[config.mk]
export PLATFORM = asap7
export DESIGN_NAME = display_scanner_flat
export DESIGN_NICKNAME = d
export VERILOG_FILES = /design/src/rtl/display_pkg.sv /design/src/rtl/display_scanner_if.sv /design/src/rtl/bcd_converter.sv /design/src/rtl/display_scanner.sv /design/src/flat_wrapper.sv
export SDC_FILE = /design/constraint.sdc
export NUM_CORES = 1
export LEC_CHECK = 0
export BUFFER_PORTS_ARGS = -buffer_cell BUFx2_ASAP7_75t_R
export CELL_PAD_IN_SITES_DETAIL_PLACEMENT = 0
export CELL_PAD_IN_SITES_GLOBAL_PLACEMENT = 1
export CORE_MARGIN = 1
export CORE_UTILIZATION = 30
export CORNER = TC
export DETAILED_ROUTE_END_ITERATION = 8
export PLACE_DENSITY = 0.53
export SLEW_MARGIN = 15
export SYNTH_ARGS = -nofsm -noshare
export SYNTH_HDL_FRONTEND = slang
export SYNTH_HIERARCHICAL = 1
export SYNTH_MINIMUM_KEEP_SIZE = 0
export SYNTH_SLANG_ARGS = --single-unit
[constraint.sdc]
# times in ps, capacitances in fF
create_clock -name clk -period 410 [get_ports clk]
set_input_delay 61.5 -clock clk [delete_from_list [all_inputs] [get_ports clk]]
set_output_delay 61.5 -clock clk [all_outputs]
set_load 1 [all_outputs]
[src/rtl/display_pkg.sv]
// Shared constants and FSM encoding for the seven-segment display scanner.
package display_pkg;

  localparam logic [3:0] DIG_DASH  = 4'd10;
  localparam logic [3:0] DIG_BLANK = 4'd15;

  localparam int MAX_DISP = 9999;
  localparam int MIN_DISP = -999;

  // One magnitude bit is consumed per conversion step.
  localparam int unsigned BCD_STEPS = 14;

  typedef enum logic [1:0] {
    S_IDLE,
    S_CONVERT,
    S_FORMAT
  } state_e;

endpackage

[src/rtl/display_scanner_if.sv]
// Load/display bus between a value producer (master) and the scanner (slave).
interface display_scanner_if;
  logic [14:0] value;
  logic        load;
  logic        pointEn;
  logic [1:0]  pointPos;
  logic        busy;
  logic [3:0]  digit;
  logic        showPoint;
  logic [3:0]  anode;

  modport master (
    output value, load, pointEn, pointPos,
    input  busy, digit, showPoint, anode
  );

  modport slave (
    input  value, load, pointEn, pointPos,
    output busy, digit, showPoint, anode
  );
endinterface

[src/rtl/bcd_converter.sv]
// Sequential 14-bit binary to 4-digit BCD converter (shift-add-3, MSB first).
module bcd_converter
  import display_pkg::*;
(
  input  logic        clk,
  input  logic        rst_n,
  input  logic        start_i,
  input  logic [13:0] bin_i,
  output logic        done_o,
  output logic [15:0] bcd_o
);

  logic [13:0] bin_q, bin_d;
  logic [15:0] bcd_q, bcd_d;
  logic [3:0]  step_q, step_d;
  logic        active_q, active_d;
  logic [15:0] adj;
  logic [29:0] shifted;

  // done_o marks the cycle whose clock edge performs the final step, so
  // bcd_o holds the complete result from the following cycle onward.
  assign done_o = active_q && (step_q == 4'(BCD_STEPS - 1));
  assign bcd_o  = bcd_q;

  // Add-3 correction on every BCD nibble that is 5 or more, then shift.
  always_comb begin
    adj = bcd_q;
    for (int unsigned i = 0; i < 4; i++) begin
      if (bcd_q[4*i +: 4] >= 4'd5) adj[4*i +: 4] = bcd_q[4*i +: 4] + 4'd3;
    end
    shifted = {adj, bin_q} << 1;
  end

  // Next-state for the shift register and step counter.
  always_comb begin
    bin_d    = bin_q;
    bcd_d    = bcd_q;
    step_d   = step_q;
    active_d = active_q;
    if (start_i) begin
      bin_d    = bin_i;
      bcd_d    = '0;
      step_d   = '0;
      active_d = 1'b1;
    end else if (active_q) begin
      {bcd_d, bin_d} = shifted;
      step_d         = step_q + 4'd1;
      if (done_o) active_d = 1'b0;
    end
  end

  // Conversion state registers.
  always_ff @(posedge clk or negedge rst_n) begin
    if (!rst_n) begin
      bin_q    <= '0;
      bcd_q    <= '0;
      step_q   <= '0;
      active_q <= 1'b0;
    end else begin
      bin_q    <= bin_d;
      bcd_q    <= bcd_d;
      step_q   <= step_d;
      active_q <= active_d;
    end
  end

endmodule

[src/rtl/display_scanner.sv]
// Four-digit multiplexed display driver: captures a signed value, converts it
// to BCD, formats it (sign, blanking, overflow dashes) and scans the anodes.
module display_scanner
  import display_pkg::*;
#(
  parameter int unsigned REFRESH_DIV = 100000
) (
  input  logic              clk,
  input  logic              rst_n,
  display_scanner_if.slave  bus
);

  localparam int unsigned CW = $clog2(REFRESH_DIV);

  state_e      state_q, state_d;
  logic        busy_q;
  logic        sign_q, oor_q, pe_q, pe_d;
  logic [1:0]  pp_q, pp_d;
  logic [3:0]  disp_q [4];
  logic [3:0]  disp_d [4];
  logic [3:0]  fmt    [4];
  logic [CW-1:0] cnt_q, cnt_d;
  logic [1:0]  idx_q, idx_d;
  logic [3:0]  anode_q, digit_q;
  logic        sp_q;

  logic        accept, neg, oor, conv_done, lead;
  logic [14:0] mag;
  logic [15:0] bcd;

  assign accept = (state_q == S_IDLE) && bus.load;
  assign neg    = bus.value[14];
  assign mag    = neg ? (~bus.value + 15'd1) : bus.value;
  assign oor    = neg ? (int'(mag) > -MIN_DISP) : (int'(mag) > MAX_DISP);

  bcd_converter u_bcd (
    .clk     (clk),
    .rst_n   (rst_n),
    .start_i (accept),
    .bin_i   (mag[13:0]),
    .done_o  (conv_done),
    .bcd_o   (bcd)
  );

  // FSM next state.
  always_comb begin
    state_d = state_q;
    case (state_q)
      S_IDLE:    if (bus.load) state_d = S_CONVERT;
      S_CONVERT: if (conv_done) state_d = S_FORMAT;
      S_FORMAT:  state_d = S_IDLE;
      default:   state_d = S_IDLE;
    endcase
  end

  // FSM state and busy flag.
  always_ff @(posedge clk or negedge rst_n) begin
    if (!rst_n) begin
      state_q <= S_IDLE;
      busy_q  <= 1'b0;
    end else begin
      state_q <= state_d;
      busy_q  <= (state_d != S_IDLE);
    end
  end

  // Capture sign, range and point settings on an accepted load.
  always_ff @(posedge clk or negedge rst_n) begin
    if (!rst_n) begin
      sign_q <= 1'b0;
      oor_q  <= 1'b0;
      pe_q   <= 1'b0;
      pp_q   <= '0;
    end else if (accept) begin
      sign_q <= neg;
      oor_q  <= oor;
      pe_q   <= bus.pointEn;
      pp_q   <= bus.pointPos;
    end
  end

  assign pe_d = accept ? bus.pointEn  : pe_q;
  assign pp_d = accept ? bus.pointPos : pp_q;

  // Format the BCD result; a negative sign occupies digit 3 without ending blanking.
  always_comb begin
    lead = 1'b1;
    for (int unsigned i = 0; i < 4; i++) fmt[i] = DIG_BLANK;
    if (oor_q) begin
      for (int unsigned i = 0; i < 4; i++) fmt[i] = DIG_DASH;
    end else begin
      for (int unsigned k = 0; k < 3; k++) begin
        if (sign_q && k == 0) begin
          fmt[3] = DIG_DASH;
        end else if (lead && bcd[4*(3-k) +: 4] == 4'd0) begin
          fmt[3-k] = DIG_BLANK;
        end else begin
          lead     = 1'b0;
          fmt[3-k] = bcd[4*(3-k) +: 4];
        end
      end
      fmt[0] = bcd[3:0];
    end
    for (int unsigned i = 0; i < 4; i++) disp_d[i] = disp_q[i];
    if (state_q == S_FORMAT) begin
      for (int unsigned i = 0; i < 4; i++) disp_d[i] = fmt[i];
    end
  end

  // Display registers, updated together when formatting completes.
  always_ff @(posedge clk or negedge rst_n) begin
    if (!rst_n) begin
      for (int unsigned i = 0; i < 4; i++) disp_q[i] <= DIG_BLANK;
    end else begin
      for (int unsigned i = 0; i < 4; i++) disp_q[i] <= disp_d[i];
    end
  end

  // Refresh counter and scan index next state.
  always_comb begin
    cnt_d = cnt_q + CW'(1);
    idx_d = idx_q;
    if (cnt_q == CW'(REFRESH_DIV - 1)) begin
      cnt_d = '0;
      idx_d = idx_q + 2'd1;
    end
  end

  // Scanner and registered outputs, computed from next-state values so the
  // outputs line up with the index and display contents they reflect.
  always_ff @(posedge clk or negedge rst_n) begin
    if (!rst_n) begin
      cnt_q   <= '0;
      idx_q   <= '0;
      anode_q <= 4'b1110;
      digit_q <= DIG_BLANK;
      sp_q    <= 1'b0;
    end else begin
      cnt_q   <= cnt_d;
      idx_q   <= idx_d;
      anode_q <= ~(4'b0001 << idx_d);
      digit_q <= disp_d[idx_d];
      sp_q    <= pe_d && (pp_d == idx_d);
    end
  end

  assign bus.busy      = busy_q;
  assign bus.anode     = anode_q;
  assign bus.digit     = digit_q;
  assign bus.showPoint = sp_q;

endmodule

[src/flat_wrapper.sv]
// flat-port wrapper written by rule: the top's interface ports become plain ports
module display_scanner_flat import display_pkg::*;
#(
  parameter int unsigned REFRESH_DIV = 100000
)
  (clk, rst_n, bus_value, bus_load, bus_pointEn, bus_pointPos, bus_busy, bus_digit, bus_showPoint, bus_anode);
  display_scanner_if bus_i ();
  input  logic clk;
  input  logic rst_n;
  input wire logic [$bits(bus_i.value)-1:0] bus_value;
  input wire logic [$bits(bus_i.load)-1:0] bus_load;
  input wire logic [$bits(bus_i.pointEn)-1:0] bus_pointEn;
  input wire logic [$bits(bus_i.pointPos)-1:0] bus_pointPos;
  output wire logic [$bits(bus_i.busy)-1:0] bus_busy;
  output wire logic [$bits(bus_i.digit)-1:0] bus_digit;
  output wire logic [$bits(bus_i.showPoint)-1:0] bus_showPoint;
  output wire logic [$bits(bus_i.anode)-1:0] bus_anode;
  assign bus_i.value = bus_value;
  assign bus_i.load = bus_load;
  assign bus_i.pointEn = bus_pointEn;
  assign bus_i.pointPos = bus_pointPos;
  assign bus_busy = bus_i.busy;
  assign bus_digit = bus_i.digit;
  assign bus_showPoint = bus_i.showPoint;
  assign bus_anode = bus_i.anode;
  display_scanner #(.REFRESH_DIV(REFRESH_DIV)) u_core (.clk(clk), .rst_n(rst_n), .bus(bus_i));
endmodule
Yosys cells after proc, flatten, opt, wreduce, memory -nomap -nowiden
Cells that the tools add are included.
Widths: inputs -> output; s select.
{"block": "op_classes", "addsub": 8, "magnitude_cmp": 7, "eq_ne": 5, "n_shift": 1, "n_mux": 36, "bitwise_logic": 3, "reduce_logical": 11}
{"op": "$mux 16", "count": 4}
{"op": "$mux 4", "count": 11}
{"op": "$mux 14", "count": 2}
{"op": "$add 17x1->17 const B", "count": 1}
{"op": "$eq 17x17->1 const B", "count": 1}
{"op": "$mux 17", "count": 1}
{"op": "$ge 4x3->1 const B", "count": 4}
{"op": "$add 15x1->15 const B", "count": 1}
{"op": "$gt 15x10->1 const B", "count": 1}
{"op": "$gt 15x14->1 const B", "count": 1}
{"op": "$mux 15", "count": 1}
{"op": "$not 15->15", "count": 1}
{"op": "$add 4x2->4 const B", "count": 3}
{"op": "$logic_not 4->1", "count": 3}
{"op": "$mux 1", "count": 10}
{"op": "$bmux 4 s2", "count": 1}
{"op": "$mux 2", "count": 4}
{"op": "$logic_and 1x1->1", "count": 5}
{"op": "$add 4x1->4 const B", "count": 1}
{"op": "$eq 4x4->1 const B", "count": 1}
{"op": "$not 4->4", "count": 1}
{"op": "$pmux 2 s2", "count": 1}
{"op": "$reduce_bool 2->1", "count": 2}
{"op": "$shl 1x2->4 const A", "count": 1}
{"op": "other kinds (9)", "count": 9}
{"block": "word_totals", "register_bits": 87, "in_bits": 21, "output_inout_bits": 10, "word_cells": 90}

Depth between registers and ports, before layout
Gate-level depths: netlist of the first run.
{"block": "logic_depth", "word_depth": 14, "mapped_depth": 9, "depth_no_buf": 7}

Hierarchy
Netlist of the first run, hierarchy kept.
{"mod": "display_scanner", "n_inst": 1, "cells_per_inst": 316, "area_each_um2": 44.702, "seq_area_each_um2": 19.712}
{"mod": "bcd_converter", "n_inst": 1, "cells_per_inst": 201, "area_each_um2": 28.489, "seq_area_each_um2": 13.268}

Least setup slack after synthesis of the first run
No wires, ideal clock.
{"block": "synth_timing", "path_type": "reg2reg", "start": "register u_core.cnt_q[0]", "end": "register u_core.cnt_q[16]", "setup_time_ps": 18.6, "t_arrival_ps": 321.9, "required_time_ps": 391.4, "slack_ps": 69.5, "path_stages_with_launch": 7, "n_path_buf": 0, "period_less_slack_ps": 340.5, "cell_sequence": "DFFASRHQNx1 OR5x1 OR5x1 OR3x1 OR3x1 XNOR2x1 AND2x4"}
{"block": "synth_via", "elab_chain_len": 2, "word_cells_on_any_way": 3, "classes_between": "1 x add/sub; 1 x eq/ne; 1 x mux"}
{"element": "start: declaration", "line_no": "display_scanner.sv:22", "text": "logic [CW-1:0] cnt_q, cnt_d;"}
{"element": "start signal: assignment", "line_no": "display_scanner.sv:139", "text": "cnt_q <= cnt_d;"}
{"element": "$add 17x1->17 or $eq 17x17->1 (tied branches)", "line_no": "display_scanner.sv:121, display_scanner.sv:123"}
{"element": "$mux 17 (*)", "line_no": "display_scanner.sv:123", "text": "if (cnt_q == CW'(REFRESH_DIV - 1)) begin"}
{"element": "via u_core.cnt_d[16]", "line_no": "display_scanner.sv:22"}
The timed path passes the listed nets; every way through them passes the cells marked *.
A chain may end at the register's enable or synchronous reset.

Final worst setup path of the first run
{"block": "layout_timing", "start": "register u_core.cnt_q[0]", "end": "register u_core.sp_q (netlist: u_core/bus.showPoint)"}
{"block": "layout_via", "elab_chain_len": 4}
{"element": "$eq 17x17->1", "line_no": "display_scanner.sv:123"}
{"element": "$mux 2", "line_no": "display_scanner.sv:123"}
{"element": "via u_core.idx_d[0]", "line_no": "display_scanner.sv:23", "text": "logic [1:0] idx_q, idx_d;"}
{"element": "$eq 2x2->1", "line_no": "display_scanner.sv:143", "text": "sp_q <= pe_d && (pp_d == idx_d);"}
{"element": "$logic_and 1x1->1", "line_no": "display_scanner.sv:143"}
{"element": "end signal: assignment", "line_no": "display_scanner.sv:143"}
{"element": "end: declaration", "line_no": "display_scanner.sv:25", "text": "logic sp_q;"}
The timed path passes the listed nets, and every way through them passes these cells.

==> results of run 1 <==
synthesized netlist by cell type (8+ instances only):
| library cell | number |
|---|---|
| DFFASRHQNx1 | 87 |
| INVx1 | 75 |
| AO21x1 | 48 |
| NAND2x1 | 46 |
| OR3x1 | 29 |
| OA211x2 | 24 |
| XNOR2x2 | 22 |
| OA21x2 | 20 |
| OR4x1 | 20 |
| AND2x2 | 19 |
| AND3x1 | 15 |
| BUFx2 | 14 |
| NOR2x1 | 14 |
| OR2x2 | 11 |
| XOR2x2 | 10 |
| AND4x1 | 9 |
| OAI21x1 | 8 |
logic make-up (layout without fill, tap and decap cells):
| family | Yosys count | count (layout) | synth area share |
|---|---|---|---|
| AO/OA/AOI/OAI | 121 | 121 | 0.180 |
| buffers and inverters | 98 | 130 | 0.0711 |
| AND/OR/NAND/NOR | 176 | 176 | 0.225 |
| flip-flops | 87 | 87 | 0.451 |
| other | 2 | 87 | 0.00120 |
| XOR/XNOR | 33 | 33 | 0.0725 |
sequential cells by signal (all words and copies together) (netlist names):
name and cells:
u_core/bus.anode 4, u_core/u_bcd/bcd_o 16, u_core/cnt_q 17, u_core/u_bcd/step_q 4, u_core/idx_q 2, u_core/bus.digit 4, u_core/pe_q 1, u_core/oor_q 1
u_core/disp_q 16, u_core/state_q 2, u_core/bus.busy 1, u_core/pp_q 2, u_core/u_bcd/bin_q 14, u_core/bus.showPoint 1, u_core/u_bcd/active_q 1, u_core/sign_q 1
cell type report:
class,count,area share
Multi-Input combinational cell,330,0.421
Sequential cell,87,0.397
Tie cell,87,0.0458
Inverter,78,0.0420
Tap cell,114,0.0400
Timing Repair Buffer,36,0.0328
Clock buffer,14,0.0195
Clock inverter,2,0.00176
per-stage QoR:
step	setup WS [ps]	utilization	hold WS (ps)	instances
3_3_place_gp	54.3	0.339	57.0	732
2_1_floorplan	69.5	-	34.8	602
4_1_cts	43.1	0.347	14.6	748
5_1_grt	33.8	0.347	12.0	748
3_5_place_dp	49.0	0.339	56.7	732
6_report	42.1	0.347	16.5	748
per-layer routing:
layer,vias up,global-route usage,wire length (um)
M7,-,0,0
M6,0,0,0
M5,0,0.0171,23
M4,17,0.0141,74
M3,170,0.112,679
M2,2783,0.136,613
M1,1883,-,-
power groups by stage:
stage	sequential [mW]	clock, mW	combinational, mW
after global routing	0.386	0.169	0.466
after global placement	0.386	0	0.439
after floorplan	0.371	0	0.408
final	0.380	0.159	0.438
after CTS	0.381	0.162	0.442
after detailed placement	0.387	0	0.439
worst max path at each step:
stage,depth (start not counted),to,slack (ps),startpoint
floorplan,6,u_core/cnt_q[16],70,u_core/cnt_q[0]
global placement,7,u_core/bus.showPoint,54,u_core/cnt_q[0]
detailed placement,7,u_core/bus.showPoint,49,u_core/cnt_q[0]
CTS,7,u_core/bus.showPoint,43,u_core/cnt_q[0]
global route,7,u_core/bus.showPoint,34,u_core/cnt_q[0]
finish,7,u_core/bus.showPoint,42,u_core/cnt_q[0]
==> qor.yml, run 1 <==
drc: 0
viasPerCell: 6.49
drive_above_1_share: 0.268
yosysTopAreaCell: "DFFASRHQNx1"
grt_pass1_wl_mm: 2.26
clock_power_share: 0.162
num_vias: 4853
crit_required_ps: 458
fin_skew_ps: 4.70
grt_pass1_vias: 4496
cts_hold_buf: 0
gp_congestion: 0.555
period_share: 0.897
drv_cap: 0
crit_top_cell: "XNOR2x2"
cts_num_sinks: 87
rsz0062_at_grt: "false"
reg2reg_from: "u_core/cnt_q[0]"
synth_area_per_cell_um2: 0.142
hold_end: "u_core/pe_q"
critPathTopFamily: "simple AND/OR/NAND/NOR gates"
die_w_um: 17.6
pwr-share-seq: 0.389
multiInputGateArea_um2: 34.9
synth_flop_cell: "DFFASRHQNx1"
reg2reg_slack_ps: 42
placed_area_um2: 81.2
p_switching_mw: 0.366
regArea_um2: 33.0
min_from: "bus_pointEn"
n_antenna_cell: 0
worst_slew_pin_slew_ps: 208
end_kind: "register"
status: "complete, no violations"
fillers: 1213
synth_seq_area_share: 0.451
row_count: 57
ys_types: 38
crit_slowest_cell: "DFFASRHQNx1"
ff2ff_path_depth: 7
stdcell_area_um2: 83.0
cp.buffers_inverters: 2
ant_nets: 0
cp_max_fo: 7
hpwlAfterDp_um: 982
ys_warn_count: 34
syn-cell-area_um2: 73.2
intPower_mw: 0.611
clkTransAtPathRegs_ps: 27
first_pass_iters: 4
clock-root-buffer: "BUFx4"
powerDensity_mw_per_mm2: 11800
area_delta_synth_final_pct: 13.4
worstPathArrival_ps: 416
io_buffers: 30
worstSkewPairLatency_ps: 66
cts_resized: 0
grt_overflow: 0
synth_seq_cells: 87
hold_path.class: "primary input to register"
peakVddDrop_v: 0.00270
ioPinCount: 31
cellLeakagePower_nw: 55.5
netlist_instances: 517
cts_buffers: 9
wl_per_cell_um: 1.86
final_cell_mix: "DFFASRHQNx1, TIEHIx1, INVx1"
synth_area_leaders: "DFFASRHQNx1, AO21x1, NAND2x1"
clk_path_buf_depth: 2
track_usage: 0.0568
dieArea_um2: 310
setup_violations: 0
period_needed_ps: 368
cts_setup_buffers: 0
fp.coreArea_um2: 239
initial_core_util: 0.306
hold_depth: 2
grt_start_max_net_pins: 55
p_sw_frac: 0.374
fin_tns_setup_ps: 0
synthArstFlopShare: 1.00
crit_chain: "OR5x1 -> INVx1 -> AND4x1 -> XNOR2x2 -> INVx2 -> XNOR2x2 -> AND3x1"
htree_levels: 3
cts_tree: "built"
wirelength_mm: 1.39
cpPeakStageDelay_ps: 80
netlist.area_leader.share: 0.451
crit_type: "register to register"
drt_iter0_drc: 116
p_total_mw: 0.977
max_freq_mhz: 2720
hold_violations: 0
max_slew_margin: 0.349
cp-start-kind: "register"
nets: 650
slew_viol_final: 0
die_h_um: 17.6
rr_endpoint: "u_core/bus.showPoint"
comb_power_share: 0.449
Power figures use the tool's default switching activity.
==> inputs of run 2 (changes only) <==
--- a/config.mk
+++ b/config.mk
@@ -6,12 +6,13 @@
 export NUM_CORES = 1
 export LEC_CHECK = 0
+export ABC_CLOCK_PERIOD_IN_PS = 410
 export BUFFER_PORTS_ARGS = -buffer_cell BUFx2_ASAP7_75t_R
 export CELL_PAD_IN_SITES_DETAIL_PLACEMENT = 0
 export CELL_PAD_IN_SITES_GLOBAL_PLACEMENT = 1
 export CORE_MARGIN = 1
-export CORE_UTILIZATION = 30
+export CORE_UTILIZATION = 45
 export CORNER = TC
 export DETAILED_ROUTE_END_ITERATION = 8
-export PLACE_DENSITY = 0.53
+export PLACE_DENSITY = 0.73
 export SLEW_MARGIN = 15
 export SYNTH_ARGS = -nofsm -noshare
==> constraint.sdc (replaced) <==
# times in ps, capacitances in fF
create_clock -name clk -period 410 [get_ports clk]
set_input_delay 41 -clock clk [delete_from_list [all_inputs] [get_ports clk]]
set_output_delay 41 -clock clk [all_outputs]
set_load 1 [all_outputs]
==> run 2 against run 1 <==
  * Combinational power hardly changed
  * Core utilization grew 18 points
  * Sequential power about the same
  * Die area shrank 30%
  * Largest power group unchanged
==> qor.yml, run 2 (same netlist as run 1, synthesis figures left out) <==
wirelength_mm: 1.28
dieArea_um2: 218
cp-start-kind: "register"
grt_pass1_vias: 4536
crit_type: "register to register"
viasPerCell: 6.75
end_kind: "register"
cts_buffers: 9
crit_required_ps: 458
nets: 654
setup_violations: 0
grt_pass1_wl_mm: 2.08
grt_start_max_net_pins: 48
hold_path.class: "primary input to async pin"
drive_above_1_share: 0.273
drv_cap: 0
num_vias: 4931
die_w_um: 14.8
crit_chain: "OR5x1 -> INVx1 -> AND4x1 -> XNOR2x2 -> INVx2 -> XNOR2x2 -> AND3x1"
cts_resized: 0
reg2reg_from: "u_core/cnt_q[0]"
wl_per_cell_um: 1.75
fin_tns_setup_ps: 0
track_usage: 0.0741
rr_endpoint: "u_core/bus.showPoint"
grt_overflow: 0
stdcell_area_um2: 82.8
drt_iter0_drc: 115
ff2ff_path_depth: 7
cp.buffers_inverters: 2
initial_core_util: 0.464
row_count: 46
max_freq_mhz: 2750
hpwlAfterDp_um: 922
cpPeakStageDelay_ps: 79
final_cell_mix: "DFFASRHQNx1, TIEHIx1, INVx1"
regArea_um2: 33.0
period_share: 0.887
ant_nets: 0
fillers: 875
cts_tree: "built"
drc: 0
placed_area_um2: 80.5
crit_slowest_cell: "DFFASRHQNx1"
fp.coreArea_um2: 158
peakVddDrop_v: 0.00306
critPathTopFamily: "simple AND/OR/NAND/NOR gates"
status: "complete, no violations"
die_h_um: 14.8
cts_num_sinks: 87
period_needed_ps: 364
clock-root-buffer: "BUFx4"
n_antenna_cell: 0
htree_levels: 3
crit_top_cell: "XNOR2x2"
clk_path_buf_depth: 2
gp_congestion: 0.545
cellLeakagePower_nw: 56.0
fin_skew_ps: 4.14
largest_register_ffs: 17
largest_register: "u_core/cnt_q"
clkTransAtPathRegs_ps: 25
rsz0062_at_grt: "false"
worstSkewPairLatency_ps: 65
reg2reg_slack_ps: 46
powerDensity_mw_per_mm2: 11900
slew_viol_final: 0
io_buffers: 30
worst_slew_pin_slew_ps: 168
max_slew_margin: 0.475
ioPinCount: 31
first_pass_iters: 4
worstPathArrival_ps: 411
multiInputGateArea_um2: 34.9
area_delta_synth_final_pct: 13.2
cp_max_fo: 7
hold_violations: 0
run 2: power by group:
| part | internal [mW] | switching, mW |
|---|---|---|
| clock | 0.0820 | 0.0820 |
| sequential | 0.307 | 0.0757 |
| combinational | 0.233 | 0.205 |
| total | 0.621 | 0.363 |
run 2: per-stage QoR:
| step | power [mW] | worst slack, ps | util | hold WS [ps] | std cells |
|---|---|---|---|---|---|
| detailed placement | 0.825 | 50.3 | 0.511 | 55.3 | 708 |
| global route | 1.02 | 35.2 | 0.526 | 3.58 | 730 |
| floorplan | 0.779 | 69.5 | - | 14.3 | 602 |
| finish | 0.984 | 46.2 | 0.526 | 5.50 | 730 |
| global placement | 0.820 | 55.7 | 0.511 | 55.8 | 708 |
| CTS | 0.988 | 46.3 | 0.525 | 0.709 | 729 |
run 2: timing repair:
action                     4_1_cts  5_1_grt
setup endpoints to repair        0        0
hold buffers                     5        1
setup buffers                    0        0
hold endpoints to repair        21        1
run 2: cell type report:
cell class              instances  area share
flip-flops and latches         87       0.398
multi-input cells             330       0.422
clock buffers                  15      0.0220
clock inverters                 1     0.00106
repair buffers                 40      0.0368
tie cells                      87      0.0459
well taps                      92      0.0324
inverters                      78      0.0421
run 2: per-layer routing:
layer  GRT usage  vias up  wire length (um)
M1             -     1891                 -
M2         0.174     2837               530
M3         0.147      185               635
M4        0.0196       18                84
M5        0.0226        0                24
M6             0        0                 0
M7             0        -                 0
run 2: worst reg2reg max path, delay by kind of cell, from the launching register on:
family / cells / stage delay [ps]
flops: 1 / 79
buf+inv: 2 / 52
xor+xnor: 2 / 78
simple gates: 3 / 139
run 2: worst max path at each step:
stage / end / start / slack (ps) / depth (start not counted)
global route: u_core/bus.showPoint / u_core/cnt_q[0] / 35 / 7
floorplan: u_core/cnt_q[16] / u_core/cnt_q[0] / 70 / 6
CTS: u_core/cnt_q[16] / u_core/cnt_q[0] / 46 / 6
finish: u_core/bus.showPoint / u_core/cnt_q[0] / 46 / 7
detailed placement: u_core/bus.showPoint / u_core/cnt_q[0] / 50 / 7
global placement: u_core/bus.showPoint / u_core/cnt_q[0] / 56 / 7
==> inputs of run 3 (changes only) <==
REMOVE_ABC_BUFFERS = 1   (was unset)
==> run 3 against run 2 <==
  * Die area is the same
  * Setup slack is essentially flat
  * Sequential share of layout area grew 0.12 points
  * Hold slack lost 0.77 ps
  * Critical path type unchanged
==> qor.yml, run 3 (same netlist as run 1, synthesis figures left out) <==
gp_congestion: 0.537
fp.coreArea_um2: 158
largest_register_ffs: 17
wirelength_mm: 1.30
status: "complete, no violations"
fin_skew_ps: 4.62
final_cell_mix: "DFFASRHQNx1, TIEHIx1, INVx1"
largest_register: "u_core/cnt_q"
cp.buffers_inverters: 2
io_buffers: 30
cpPeakStageDelay_ps: 80
crit_top_cell: "XNOR2x2"
clk_path_buf_depth: 2
die_w_um: 14.8
crit_chain: "OR5x1 -> INVx1 -> AND4x1 -> XNOR2x2 -> INVx2 -> XNOR2x2 -> AND3x1"
grt_pass1_vias: 4531
highest_layer: "M5"
die_h_um: 14.8
fillers: 885
rsz0062_at_grt: "false"
cp-start-kind: "register"
max_freq_mhz: 2750
num_vias: 4898
grt_overflow: 0
clock-root-buffer: "BUFx4"
cts_buffers: 9
worstSkewPairLatency_ps: 66
area_delta_synth_final_pct: 12.8
ant_nets: 0
worstPathArrival_ps: 412
reg2reg_from: "u_core/cnt_q[0]"
route.m3.wl_um: 645
drt_iter0_drc: 90
fin_tns_setup_ps: 0
htree_levels: 3
setup_violations: 0
slew_viol_final: 0
period_share: 0.887
wl_m4_um: 101
nets: 654
crit_required_ps: 458
initial_core_util: 0.464
drv_cap: 0
crit_slowest_cell: "DFFASRHQNx1"
track_usage: 0.0770
powerDensity_mw_per_mm2: 11800
n_antenna_cell: 0
hold_violations: 0
fin_util: 0.524
row_count: 46
drc: 0
clkTransAtPathRegs_ps: 28
hold_slack_ps: 4.73
end_kind: "register"
period_needed_ps: 364
viasPerCell: 6.71
max_slew_margin: 0.252
hold_path.class: "primary input to async pin"
first_pass_iters: 4
dpl_worst_slack_ps: 51.0
drive_above_1_share: 0.273
peakVddDrop_v: 0.00292
critPathTopFamily: "simple AND/OR/NAND/NOR gates"
startpoint: "u_core/cnt_q[0]"
crit_type: "register to register"
dieArea_um2: 218
cts_num_sinks: 87
cts_tree: "built"
wl_m2_um: 539
cellLeakagePower_nw: 55.7
cp_max_fo: 7
worst_slew_pin_slew_ps: 239
setup_ws_ps: 46.2
grt_pass1_wl_mm: 2.14
hpwlAfterDp_um: 925
ioPinCount: 31
grt_start_max_net_pins: 64
wl_per_cell_um: 1.78
[run 3: cell count changes in the layout (fill, tap and decap cells not counted), sizes merged]
cell	change
BUF	-5
INV	+5
[run 3: final cells by class]
type                    instances  area (um^2)  area share
clock inverters                 6        0.525     0.00636
tie cells                      87         3.81      0.0461
repair buffers                 40         3.06      0.0371
clock buffers                  10         1.12      0.0136
inverters                      78         3.48      0.0422
flip-flops and latches         87         33.0       0.399
multi-input cells             330         34.9       0.423
well taps                      92         2.68      0.0325
[run 3: per-stage QoR]
stage	power, mW	cell area (um^2)	std cells
after floorplan	0.761	75.2	582
after detailed placement	0.826	80.6	709
after global placement	0.823	80.6	709
final	0.972	82.6	730
after global routing	1.01	82.6	730
after CTS	0.975	82.5	729
[run 3: repair_timing]
item | in CTS | in global routing
hold buffers | 4 | 1
resized for setup | 0 | 0
hold endpoints to repair | 4 | 1
setup buffers | 0 | 0
[run 3: path summary, 6_finish.rpt]
| check | slack, ps | endpoint | cells past startpoint |
|---|---|---|---|
| worst max-delay path | 46 | u_core/bus.showPoint | 7 |
| worst min-delay path | 5 | u_core/pp_q[1] | 1 |
| worst max register to register | 46 | u_core/bus.showPoint | 7 |
| worst min register to register | 55 | u_core/disp_q[8] | 1 |
| max in group asynchronous | 293 | u_core/u_bcd/bin_q[5] | 2 |
| min in group clk | 14 | u_core/pe_q | 3 |
[run 3: routing by layer]
metal  global-route usage  up-vias
M6                      0        0
M3                  0.153      198
M1                      -     1891
M2                  0.182     2798
M5                 0.0174        0
M4                 0.0228       11
M7                      0        -
[run 3: power breakdown]
| group | total, mW | leakage (nW) | internal, mW | switching, mW |
|---|---|---|---|---|
| registers | 0.381 | 14.3 | 0.306 | 0.0748 |
| logic | 0.441 | 39.3 | 0.234 | 0.207 |
| clock network | 0.149 | 2.00 | 0.0572 | 0.0916 |
